**src/rtl/dmem_pkg.sv**
```systemverilog
// Shared definitions for the data-memory arbiter: access size encodings,
// arbiter state names and the size/load-extension helpers.
package dmem_pkg;

    localparam logic [1:0] SIZE_B   = 2'b00;
    localparam logic [1:0] SIZE_H   = 2'b01;
    localparam logic [1:0] SIZE_W   = 2'b10;
    localparam logic [1:0] SIZE_ILL = 2'b11;

    // The arbiter state is never stored; it is derived from the starvation counter.
    typedef enum logic {
        ARB_NORMAL = 1'b0,
        ARB_FORCE1 = 1'b1
    } arb_state_e;

    function automatic logic [2:0] size_bytes(input logic [1:0] size);
        logic [2:0] n;
        case (size)
            SIZE_B:  n = 3'd1;
            SIZE_H:  n = 3'd2;
            SIZE_W:  n = 3'd4;
            default: n = 3'd0;
        endcase
        return n;
    endfunction

    function automatic logic [31:0] load_extend(input logic [1:0] size, input logic [31:0] data);
        logic [31:0] r;
        case (size)
            SIZE_B:  r = {24'b0, data[7:0]};
            SIZE_H:  r = {16'b0, data[15:0]};
            SIZE_W:  r = data;
            default: r = 32'b0;
        endcase
        return r;
    endfunction

endpackage

```
**src/rtl/dmem_rsp_slot.sv**
```systemverilog
// Per-master response register: turns a grant into a one-cycle rvalid pulse
// carrying the error flag and zero-extended load data.
module dmem_rsp_slot (
    input  logic        clk,
    input  logic        rst,
    input  logic        gnt,
    input  logic        ok,
    input  logic        we,
    input  logic [1:0]  size,
    input  logic [31:0] mem_rdata,
    output logic        rvalid,
    output logic        err,
    output logic [31:0] rdata
);
    import dmem_pkg::*;

    // Stores and rejected accesses return zero data.
    always_ff @(posedge clk) begin
        if (!rst) begin
            rvalid <= 1'b0;
            err    <= 1'b0;
            rdata  <= 32'b0;
        end else begin
            rvalid <= gnt;
            err    <= gnt & ~ok;
            rdata  <= (gnt && ok && !we) ? load_extend(size, mem_rdata) : 32'b0;
        end
    end

endmodule

```
**src/rtl/dmem_arbiter.sv**
```systemverilog
// Two-master data-memory arbiter: m0 has fixed priority, m1 is guaranteed
// a grant after STARVE_LIMIT consecutive lost cycles.
module dmem_arbiter #(
    parameter int DROM_SPACE   = 1024,
    parameter int STARVE_LIMIT = 4
) (
    input  logic        clk,
    input  logic        rst,
    input  logic        m0_req,
    input  logic [31:0] m0_addr,
    input  logic [31:0] m0_wdata,
    input  logic        m0_we,
    input  logic [1:0]  m0_size,
    output logic        m0_gnt,
    output logic        m0_rvalid,
    output logic [31:0] m0_rdata,
    output logic        m0_err,
    input  logic        m1_req,
    input  logic [31:0] m1_addr,
    input  logic [31:0] m1_wdata,
    input  logic        m1_we,
    input  logic [1:0]  m1_size,
    output logic        m1_gnt,
    output logic        m1_rvalid,
    output logic [31:0] m1_rdata,
    output logic        m1_err,
    output logic [31:0] mem_addr,
    output logic [31:0] mem_wdata,
    output logic        mem_r_en,
    output logic        mem_w_en,
    output logic [1:0]  mem_byte_sel,
    input  logic [31:0] mem_rdata
);
    import dmem_pkg::*;

    localparam logic [7:0]  LIMIT      = 8'(STARVE_LIMIT);
    localparam logic [32:0] DROM_LIMIT = 33'(DROM_SPACE);

    // The end address is formed in 33 bits so accesses near 0xFFFFFFFF cannot wrap into range.
    function automatic logic access_ok(input logic [31:0] addr, input logic [1:0] size);
        logic [32:0] end_addr;
        end_addr = {1'b0, addr} + {30'b0, size_bytes(size)};
        return (size != SIZE_ILL) && (end_addr <= DROM_LIMIT);
    endfunction

    logic [7:0] wait_cnt;
    arb_state_e arb_state;
    logic       force1;
    logic       sel1;
    logic       m0_ok;
    logic       m1_ok;
    logic       sel_we;
    logic       sel_ok;

    assign m0_ok = access_ok(m0_addr, m0_size);
    assign m1_ok = access_ok(m1_addr, m1_size);

    assign arb_state = (wait_cnt == LIMIT) ? ARB_FORCE1 : ARB_NORMAL;
    assign force1    = (arb_state == ARB_FORCE1);

    assign sel1   = m1_req && (!m0_req || force1);
    assign m0_gnt = rst && m0_req && !sel1;
    assign m1_gnt = rst && sel1;

    // Ungranted cycles leave the memory port fully quiet, including the address.
    always_comb begin
        mem_addr     = 32'b0;
        mem_wdata    = 32'b0;
        mem_byte_sel = 2'b00;
        sel_we       = 1'b0;
        sel_ok       = 1'b0;
        if (m0_gnt) begin
            mem_addr     = m0_addr;
            mem_wdata    = m0_wdata;
            mem_byte_sel = m0_size;
            sel_we       = m0_we;
            sel_ok       = m0_ok;
        end else if (m1_gnt) begin
            mem_addr     = m1_addr;
            mem_wdata    = m1_wdata;
            mem_byte_sel = m1_size;
            sel_we       = m1_we;
            sel_ok       = m1_ok;
        end
    end

    assign mem_w_en = sel_we & sel_ok;
    assign mem_r_en = ~sel_we & sel_ok;

    // FORCE1 is left after exactly one m1 grant because the grant clears the count.
    always_ff @(posedge clk) begin
        if (!rst) begin
            wait_cnt <= 8'd0;
        end else if (!m1_req || m1_gnt) begin
            wait_cnt <= 8'd0;
        end else if (wait_cnt < LIMIT) begin
            wait_cnt <= wait_cnt + 8'd1;
        end
    end

    dmem_rsp_slot u_rsp0 (
        .clk       (clk),
        .rst       (rst),
        .gnt       (m0_gnt),
        .ok        (m0_ok),
        .we        (m0_we),
        .size      (m0_size),
        .mem_rdata (mem_rdata),
        .rvalid    (m0_rvalid),
        .err       (m0_err),
        .rdata     (m0_rdata)
    );

    dmem_rsp_slot u_rsp1 (
        .clk       (clk),
        .rst       (rst),
        .gnt       (m1_gnt),
        .ok        (m1_ok),
        .we        (m1_we),
        .size      (m1_size),
        .mem_rdata (mem_rdata),
        .rvalid    (m1_rvalid),
        .err       (m1_err),
        .rdata     (m1_rdata)
    );

endmodule

```
**config.mk**
```make
export PLATFORM = ihp-sg13g2
export DESIGN_NAME = dmem_arbiter
export DESIGN_NICKNAME = d
export VERILOG_FILES = /design/src/rtl/dmem_pkg.sv /design/src/rtl/dmem_rsp_slot.sv /design/src/rtl/dmem_arbiter.sv
export SDC_FILE = /design/constraint.sdc
export NUM_CORES = 1
export LEC_CHECK = 0
export BUFFER_PORTS_ARGS = -buffer_cell sg13g2_buf_2
export CORE_ASPECT_RATIO = 1.25
export CORE_MARGIN = 35
export CORE_UTILIZATION = 38
export DETAILED_ROUTE_END_ITERATION = 10
export PLACE_DENSITY = 0.73
export SLEW_MARGIN = 5
export SYNTH_ARGS = -nofsm -noshare
export SYNTH_HDL_FRONTEND = slang
export SYNTH_SLANG_ARGS = --single-unit
```
**constraint.sdc**
```tcl
create_clock -name clk -period 2.1 [get_ports clk]
set_clock_uncertainty 0.1 [all_clocks]
set_input_delay 0.42 -clock clk [delete_from_list [all_inputs] [get_ports clk]]
set_output_delay 0.42 -clock clk [all_outputs]
set_load 0.02 [all_outputs]
```
==> key figures, run 1 <==
Power
  – Part of the power in combinational logic: 13.7%
  – Switching pwr: 0.000733 W
  – Switching Share: 17.7%
  – Internal power: 0.00340 W
  – Clock network power share: 38.7%
  – Sequential share of power: 47.5%
  – Max IR drop VDD: 6100 uV
  – P_leak: 468 nW
  – Total power draw: 0.00414 W
  – Power per Cell Area: 317 mW/mm^2

Critical path
  – R2R Path Start: wait_cnt[5]$_SDFFE_PP0N_
  – Crit-path max FO: 7
  – Register-to-register setup slack: 0.21 ns
  – Kind of critical path: flip-flop to output pin
  – Worst setup EP type: output pin
  – R2R depth: 19
  – Crit Reg-Reg Endpoint: wait_cnt[2]$_SDFFE_PP0N_
  – Crit start category: flip-flop
  – CP required: 1.58 ns
  – Worst EP arrival: 1.62 ns

Clock network
  – CTS tree: done
  – Max clock buf depth: 2
  – CTS buffer count: 17
  – Clk slew on worst S/H paths: 0.03 ns
  – H-tree lvl count: 4
  – Clk sinks: 76
  – Clock Latency Late Sink: 0.30 ns
  – CTS root buf: buf_8

Run
  – Max cap viols: 0

Hold path
  – Min-delay src: mem_rdata[19]
  – Hold Path Depth: 2
  – Hold crit path type: input pin to flip-flop
  – Hold worst-path end: u_rsp1.rdata[19]$_SDFF_PN0_

Synthesis
  – Library cells used by synthesis: 32
  – #FFs+latches synth: 76
  – Gate Count Post-Synth: 430
  – Register area share after synthesis: 51.8%
  – Leading area contributor after synthesis: dfrbpq_1
  – Avg Inst Size Synth: 16.7 sq um
  – Warnings from Yosys: 1
  – Synthesized area: 0.00719 sq mm
  – Dominant cells by area after synthesis: dfrbpq_1, a22oi_1, and3_1
  – Top cell type's share of synthesized area: 51.8%

Global routing
  – Vias in the first global route: 4824
  – GRT Util Overall: 8.84%
  – Global-route wire length before repair: 40.4 mm
  – Largest net degree at the start of global routing: 17
  – Grt total ovfl: 0
  – Initial antenna violation count: 0

Drt
  – Post-route ant nets: 0
  – DR vias: 5082
  – Drt initial violations: 471
  – Drt drc: 0
  – Drt pass-1 iters: 5
  – Routed WL per cell: 37.6 microns
  – Vias/cell: 5.76
  – Wirelength, routed: 33.2 mm

Status
  – Status: finished, violations left
  – Failing checks: fanout limit, setup timing

STA
  – Hold Vio Cnt, Final: 0
  – Final setup violation count: 5
  – Unrepaired setup endpoints after global routing: true
  – Worst setup slack after layout: -0.0429 ns
  – Final min period: 2.14 ns
  – Slew Limit Fails: 0
  – Relative slew slack: 86.4%
  – Worst-margin pin slew: 0.340 ns
  – Number of max-fanout violations in the final report: 1
  – Max Fclk: 0.467 GHz
  – Final period utilization: 102%

Floorplan
  – Rows: 39
  – Initial Util: 39.7%
  – Total die area: 0.0432 sq mm
  – I/O pin total: 308
  – Die X: 193 microns
  – Die Ht: 224 microns
  – Core area: 0.0181 sq mm
  – Tap cells: 0

Cells and area
  – Ant diodes: 0
  – Share of layout cells above drive strength 1: 42.0%
  – Final instance area: 0.0131 sq mm
  – Fillers: 760
  – Commonest non-fill, non-tap cell in the layout: buf_2
  – Commonest cells after routing, fill and taps aside: buf_2, inv_1, tiehi
  – Area Overhead vs Synth: 81.6%
  – Fin nets: 1050

Placement
  – Gpl congestion: 0.680
  – Port-buffer cells: 307
  – Hpwl dp: 25.8 mm
  – DP Area: 0.0106 sq mm
[final cells by class]
cell class                      instances  area (sq um)  share of cell area (%)
Timing Repair Buffer                  383          4860                    37.2
Multi-Input combinational cell        252          2740                    21.0
Clock buffer                           17           749                    5.74
Clock inverter                          4          21.8                   0.167
Tie cell                               76           552                    4.23
Inverter                               74           405                    3.10
Sequential cell                        76          3730                    28.6
[state kept, by name, summed over array words and instances, names as in the netlist]
register       count
u_rsp0.rdata      32
wait_cnt           8
u_rsp0.err         1
u_rsp1.rdata      32
u_rsp1.rvalid      1
u_rsp0.rvalid      1
u_rsp1.err         1
[routing by layer]
| layer | wire length [microns] | global-route usage (%) |
|---|---|---|
| Metal2 | 13700 | 18.2 |
| Metal3 | 16900 | 16.9 |
| Metal4 | 2350 | 0.297 |
| Metal5 | 136 | 0 |
[synthesized netlist by cell type]
library cell  instances
o21ai_1               6
a21oi_1              13
buf_4                 1
xnor2_1               3
nor2_1                7
nor4_2                2
buf_2                 2
and4_1                1
a221oi_1              1
nor4_1               10
and2_1               25
nor2b_1               3
a21o_1                4
or2_1                 5
nand3_1              10
nor3_2                1
or4_1                 4
inv_1                74
nand3b_1              1
nand4_1               9
and3_2                1
a22oi_1              68
tiehi                 1
nand2b_1              4
nor3_1                8
buf_1                16
nand2_1              12
nor2b_2               1
and3_1               49
xor2_1                4
buf_8                 8
dfrbpq_1             76
[worst max-delay path, cell delays in order, from the launching register on]
cell and delay, ns:
dfrbpq_2 0.18, nor4_2 0.13, nor2b_2 0.15, nand3_1 0.10, buf_1 0.10, a21oi_2 0.08, buf_8 0.11, buf_16 0.10
buf_16 0.07, a22oi_1 0.10, inv_1 0.08, buf_2 0.12
[logic make-up after synthesis]
family          share of synthesized area, %
xor+xnor                                1.41
simple gates                            22.8
buf+inv                                 10.3
other cells                            0.101
compound gates                          13.6
flops                                   51.8
[worst max-delay path by stage]
| stage | slack [ns] | from | end | cells past startpoint |
|---|---|---|---|---|
| 6_report | -0.04 | wait_cnt[6]$_SDFFE_PP0N_ | mem_addr[30] | 11 |
| 5_1_grt | -0.15 | wait_cnt[6]$_SDFFE_PP0N_ | mem_addr[30] | 11 |
| 4_1_cts | 0.001 | wait_cnt[3]$_SDFFE_PP0N_ | u_rsp1.rvalid$_SDFF_PN0_ | 24 |
| 3_5_place_dp | -0.02 | m0_addr[5] | u_rsp0.rdata[21]$_SDFF_PN0_ | 10 |
| 3_3_place_gp | 0.04 | m0_addr[5] | mem_w_en | 9 |
| 2_1_floorplan | 0.06 | m0_size[0] | mem_r_en | 10 |
[power groups by stage]
stage,Combinational (W),Sequential (W),Clock (W)
CTS,0.000394,0.00197,0.00163
floorplan,0.000152,0.00198,0
detailed placement,0.000390,0.00198,0
global route,0.000594,0.00196,0.00168
finish,0.000568,0.00197,0.00160
global placement,0.000381,0.00198,0
[metrics by stage]
step                hold slack, ns  TNS (ns)  utilization, %  std cells  setup slack, ns
finish                       0.181    -0.101            72.0        882          -0.0429
global route                 0.143     -5.49            72.0        882           -0.150
CTS                          0.165         0            63.9        876          0.00119
detailed placement           0.176   -0.0867            58.6        834          -0.0176
global placement             0.173         0            58.6        834           0.0406
floorplan                    0.164         0               -        505           0.0636
[repair_timing]
action                                  in CTS  in global routing
hold buffers                                 0                  0
setup buffers                               21                 13
pin swaps                                    6                 65
endpoints found under the setup margin      65                 71
resized for setup                           11                133
hold endpoints to repair                     0                  0
Power figures use the tool's default switching activity.
==> inputs of run 2 (changes only) <==
--- a/config.mk
+++ b/config.mk
@@ -10,8 +10,9 @@
 export CORE_MARGIN = 35
 export CORE_UTILIZATION = 38
 export DETAILED_ROUTE_END_ITERATION = 10
-export PLACE_DENSITY = 0.73
+export PLACE_DENSITY = 0.71
 export SLEW_MARGIN = 5
 export SYNTH_ARGS = -nofsm -noshare
 export SYNTH_HDL_FRONTEND = slang
+export SYNTH_HIERARCHICAL = 1
 export SYNTH_SLANG_ARGS = --single-unit
==> run 2 against run 1 <==
The flow still finishes with violations (fanout limit, setup timing); die area rose by 7.2%; flip-flop and latch count unchanged; design area grew 10%; clock power about the same; total power is 1.8% higher; non-clock buffer count is 52 higher; maximum frequency decreased by 3.4%; critical path type is now input pin to output pin; synthesized cell count is 22% higher; via count up 9.0%; routed wire length rose by 0.58%; global-route usage is 0.19 points higher; hold slack lost 0.0056 ns.
==> key figures, run 2 <==
Status
  – Status: finished, violations left
  – Failing checks: fanout limit, setup timing

Placement
  – Hpwl dp: 27.3 mm
  – Gpl congestion: 0.627
  – Port-buffer cells: 307

Drt
  – Metal3 routed WL: 13.8 mm
  – Wire length on Metal2: 18.1 mm
  – Drt initial violations: 374
  – Metal4 routed WL: 1.49 mm
  – Vias/cell: 5.42
  – Drt drc: 0
  – Post-route ant nets: 0
  – Drt pass-1 iters: 4
  – DR vias: 5537
  – Routed WL per cell: 32.6 microns
  – Wirelength, routed: 33.4 mm

Power
  – Switching pwr: 0.000758 W
  – Max IR drop VDD: 4890 uV
  – Sequential share of power: 46.7%
  – Clock network power share: 38.0%
  – Switching Share: 18.0%
  – Power per Cell Area: 293 mW/mm^2
  – Part of the power in combinational logic: 15.4%
  – Internal power: 0.00345 W
  – P_leak: 531 nW

Floorplan
  – Die Ht: 232 microns
  – I/O pin total: 308
  – Rows: 42
  – Core area: 0.0205 sq mm
  – Total die area: 0.0463 sq mm
  – Die X: 200 microns
  – Tap cells: 0
  – Initial Util: 38.9%

Synthesis
  – Synthesized area: 0.00798 sq mm
  – Dominant cells by area after synthesis: dfrbpq_1, nor4_1, inv_1
  – Avg Inst Size Synth: 15.2 sq um
  – Top cell type's share of synthesized area: 46.7%
  – XOR/XNOR share of the synthesized area: 1.46%
  – Register area share after synthesis: 46.7%
  – Count leader, synth: inv_1
  – Gate Count Post-Synth: 526
  – Top FF cell, synth: dfrbpq_1
  – Multiplexer share of the synthesized area: 0.683%
  – Compound-Gate Fraction of Synth Area: 11.2%
  – Leading area contributor after synthesis: dfrbpq_1
  – Warnings from Yosys: 5
  – Synth top cells by count: inv_1, nor4_1, dfrbpq_1
  – Combinational family with the most area after synthesis: simple AND/OR/NAND/NOR gates
  – Simple-gate share of the synthesized area: 24.0%
  – #FFs+latches synth: 76
  – Library cells used by synthesis: 35

Critical path
  – Worst EP arrival: 1.70 ns
  – CP required: 1.58 ns
  – Register-to-register setup slack: 0.39 ns
  – Crit Reg-Reg Endpoint: u_rsp0/rdata[29]$_SDFF_PN0_
  – R2R depth: 11
  – Critical Path Start: m1_size[0]
  – CP dominant cell by count: buf_1
  – CP cell instances: buf_16 > o21ai_1 > buf_1 > buf_1 > buf_1 > nand2b_1 > nand3_1 > mux2_1 > a21oi_1 > or4_1 > o21ai_1 > buf_2
  – Slowest CP cell: or4_1
  – Worst setup EP type: output pin
  – Max stage delay on crit path: 0.25 ns
  – R2R Path Start: wait_cnt[4]$_SDFFE_PP0N_
  – Kind of critical path: input pin to output pin
  – Crit-path max FO: 4
  – Crit start category: input pin
  – Crit path to: mem_w_en

Run
  – Max cap viols: 0

Global routing
  – Largest net degree at the start of global routing: 17
  – Most used routing layer: Metal2
  – Metal2 GRT Util: 23.3%
  – GRT Util Overall: 9.03%
  – Vias in the first global route: 5161
  – Metal3 usage: 13.4%
  – Grt total ovfl: 0
  – Metal4 Usage GRT: 0.383%
  – Initial antenna violation count: 0
  – Global-route wire length before repair: 44.2 mm

Cells and area
  – Ant diodes: 0
  – Share of layout cells above drive strength 1: 38.8%
  – Fin nets: 1190
  – Fillers: 968
  – Final core occ: 70.1%
  – Commonest cells after routing, fill and taps aside: buf_2, inv_1, buf_1
  – Area Overhead vs Synth: 80.2%
  – Commonest non-fill, non-tap cell in the layout: buf_2
  – Largest registers: u_rsp0/rdata: 32 flops, u_rsp1/rdata: 32 flops, wait_cnt: 8 flops

Hold path
  – Hold crit path type: flip-flop to flip-flop

STA
  – Unrepaired setup endpoints after global routing: true
  – Final period utilization: 106%
  – Max Fclk: 0.451 GHz
  – Final setup violation count: 47
  – Worst setup slack after layout: -0.118 ns
  – Hold slack: 0.175 ns
  – Final min period: 2.22 ns
  – Slew Limit Fails: 0
  – Relative slew slack: 84.9%
  – Worst-margin pin slew: 0.378 ns
  – Number of max-fanout violations in the final report: 1
  – Hold Vio Cnt, Final: 0

Clock network
  – Max clock buf depth: 2
  – CTS root buf: buf_8
  – CTS buffer count: 17
  – Clk sinks: 76
  – H-tree lvl count: 4
  – Clk slew on worst S/H paths: 0.03 ns
  – CTS tree: done
  – Clock Latency Late Sink: 0.29 ns
-- run 2: timing repair --
action | in CTS | in global routing
pin swaps | 58 | 40
endpoints found under the setup margin | 68 | 69
hold endpoints to repair | 0 | 0
cloned | 0 | 0
setup buffers | 18 | 6
resized for setup | 106 | 43
hold buffers | 0 | 0
-- run 2: area by class of cell --
cell class,instances,area (sq um),share of cell area (%)
tie cells,76,552,3.84
repair buffers,435,5550,38.6
multi-input cells,276,3010,20.9
inverters,138,764,5.32
flip-flops and latches,76,3720,25.9
clock buffers,17,749,5.21
clock inverters,4,21.8,0.152
-- run 2: worst min path at each step --
stage / startpoint / endpoint / slack (ns) / cells past startpoint
2_1_floorplan: wait_cnt[3]$_SDFFE_PP0N_ / wait_cnt[3]$_SDFFE_PP0N_ / 0.15 / 1
3_3_place_gp: wait_cnt[3]$_SDFFE_PP0N_ / wait_cnt[3]$_SDFFE_PP0N_ / 0.16 / 1
3_5_place_dp: wait_cnt[3]$_SDFFE_PP0N_ / wait_cnt[3]$_SDFFE_PP0N_ / 0.17 / 1
4_1_cts: mem_rdata[28] / u_rsp0/rdata[28]$_SDFF_PN0_ / 0.16 / 3
5_1_grt: mem_rdata[28] / u_rsp0/rdata[28]$_SDFF_PN0_ / 0.16 / 3
6_report: wait_cnt[3]$_SDFFE_PP0N_ / wait_cnt[3]$_SDFFE_PP0N_ / 0.18 / 1
-- run 2: worst max-delay path, delay by kind of cell --
family,cells,cell delay (ns)
AO/OA/AOI/OAI,3,0.33
multiplexers,1,0.11
AND/OR/NAND/NOR,3,0.41
buffers and inverters,5,0.44
-- run 2: logic make-up (layout without fill, tap and decap cells) --
kind of cell / Yosys count / in the layout
buf+inv: 171 / 594
flops: 76 / 76
simple gates: 182 / 182
compound gates: 83 / 83
other cells: 3 / 76
xor+xnor: 8 / 8
mux: 3 / 3
-- run 2: through the flow --
| stage | cell area [sq um] | power [W] | TNS (ns) | setup WS (ns) | instances |
|---|---|---|---|---|---|
| after floorplan | 8510 | 0.00217 | 0 | 0.144 | 599 |
| after global placement | 11700 | 0.00243 | -2.51 | -0.0773 | 977 |
| after detailed placement | 11700 | 0.00244 | -3.74 | -0.131 | 979 |
| after CTS | 13900 | 0.00418 | -1.51 | -0.0915 | 1017 |
| after global routing | 14400 | 0.00433 | -8.54 | -0.206 | 1022 |
| final | 14400 | 0.00421 | -1.63 | -0.118 | 1022 |
-- run 2: power groups by stage --
| stage | Sequential, W | Clock (W) | Combinational, W |
|---|---|---|---|
| after global routing | 0.00196 | 0.00168 | 0.000688 |
| final | 0.00197 | 0.00160 | 0.000647 |
| after floorplan | 0.00198 | 0 | 0.000191 |
| after detailed placement | 0.00198 | 0 | 0.000453 |
| after CTS | 0.00197 | 0.00163 | 0.000584 |
| after global placement | 0.00198 | 0 | 0.000448 |
-- run 2: layer usage --
layer / vias up / share of wire [%]
Metal5: - / 0
Metal4: 0 / 4.5
Metal3: 210 / 41
Metal2: 2542 / 54
Metal1: 2785 / -
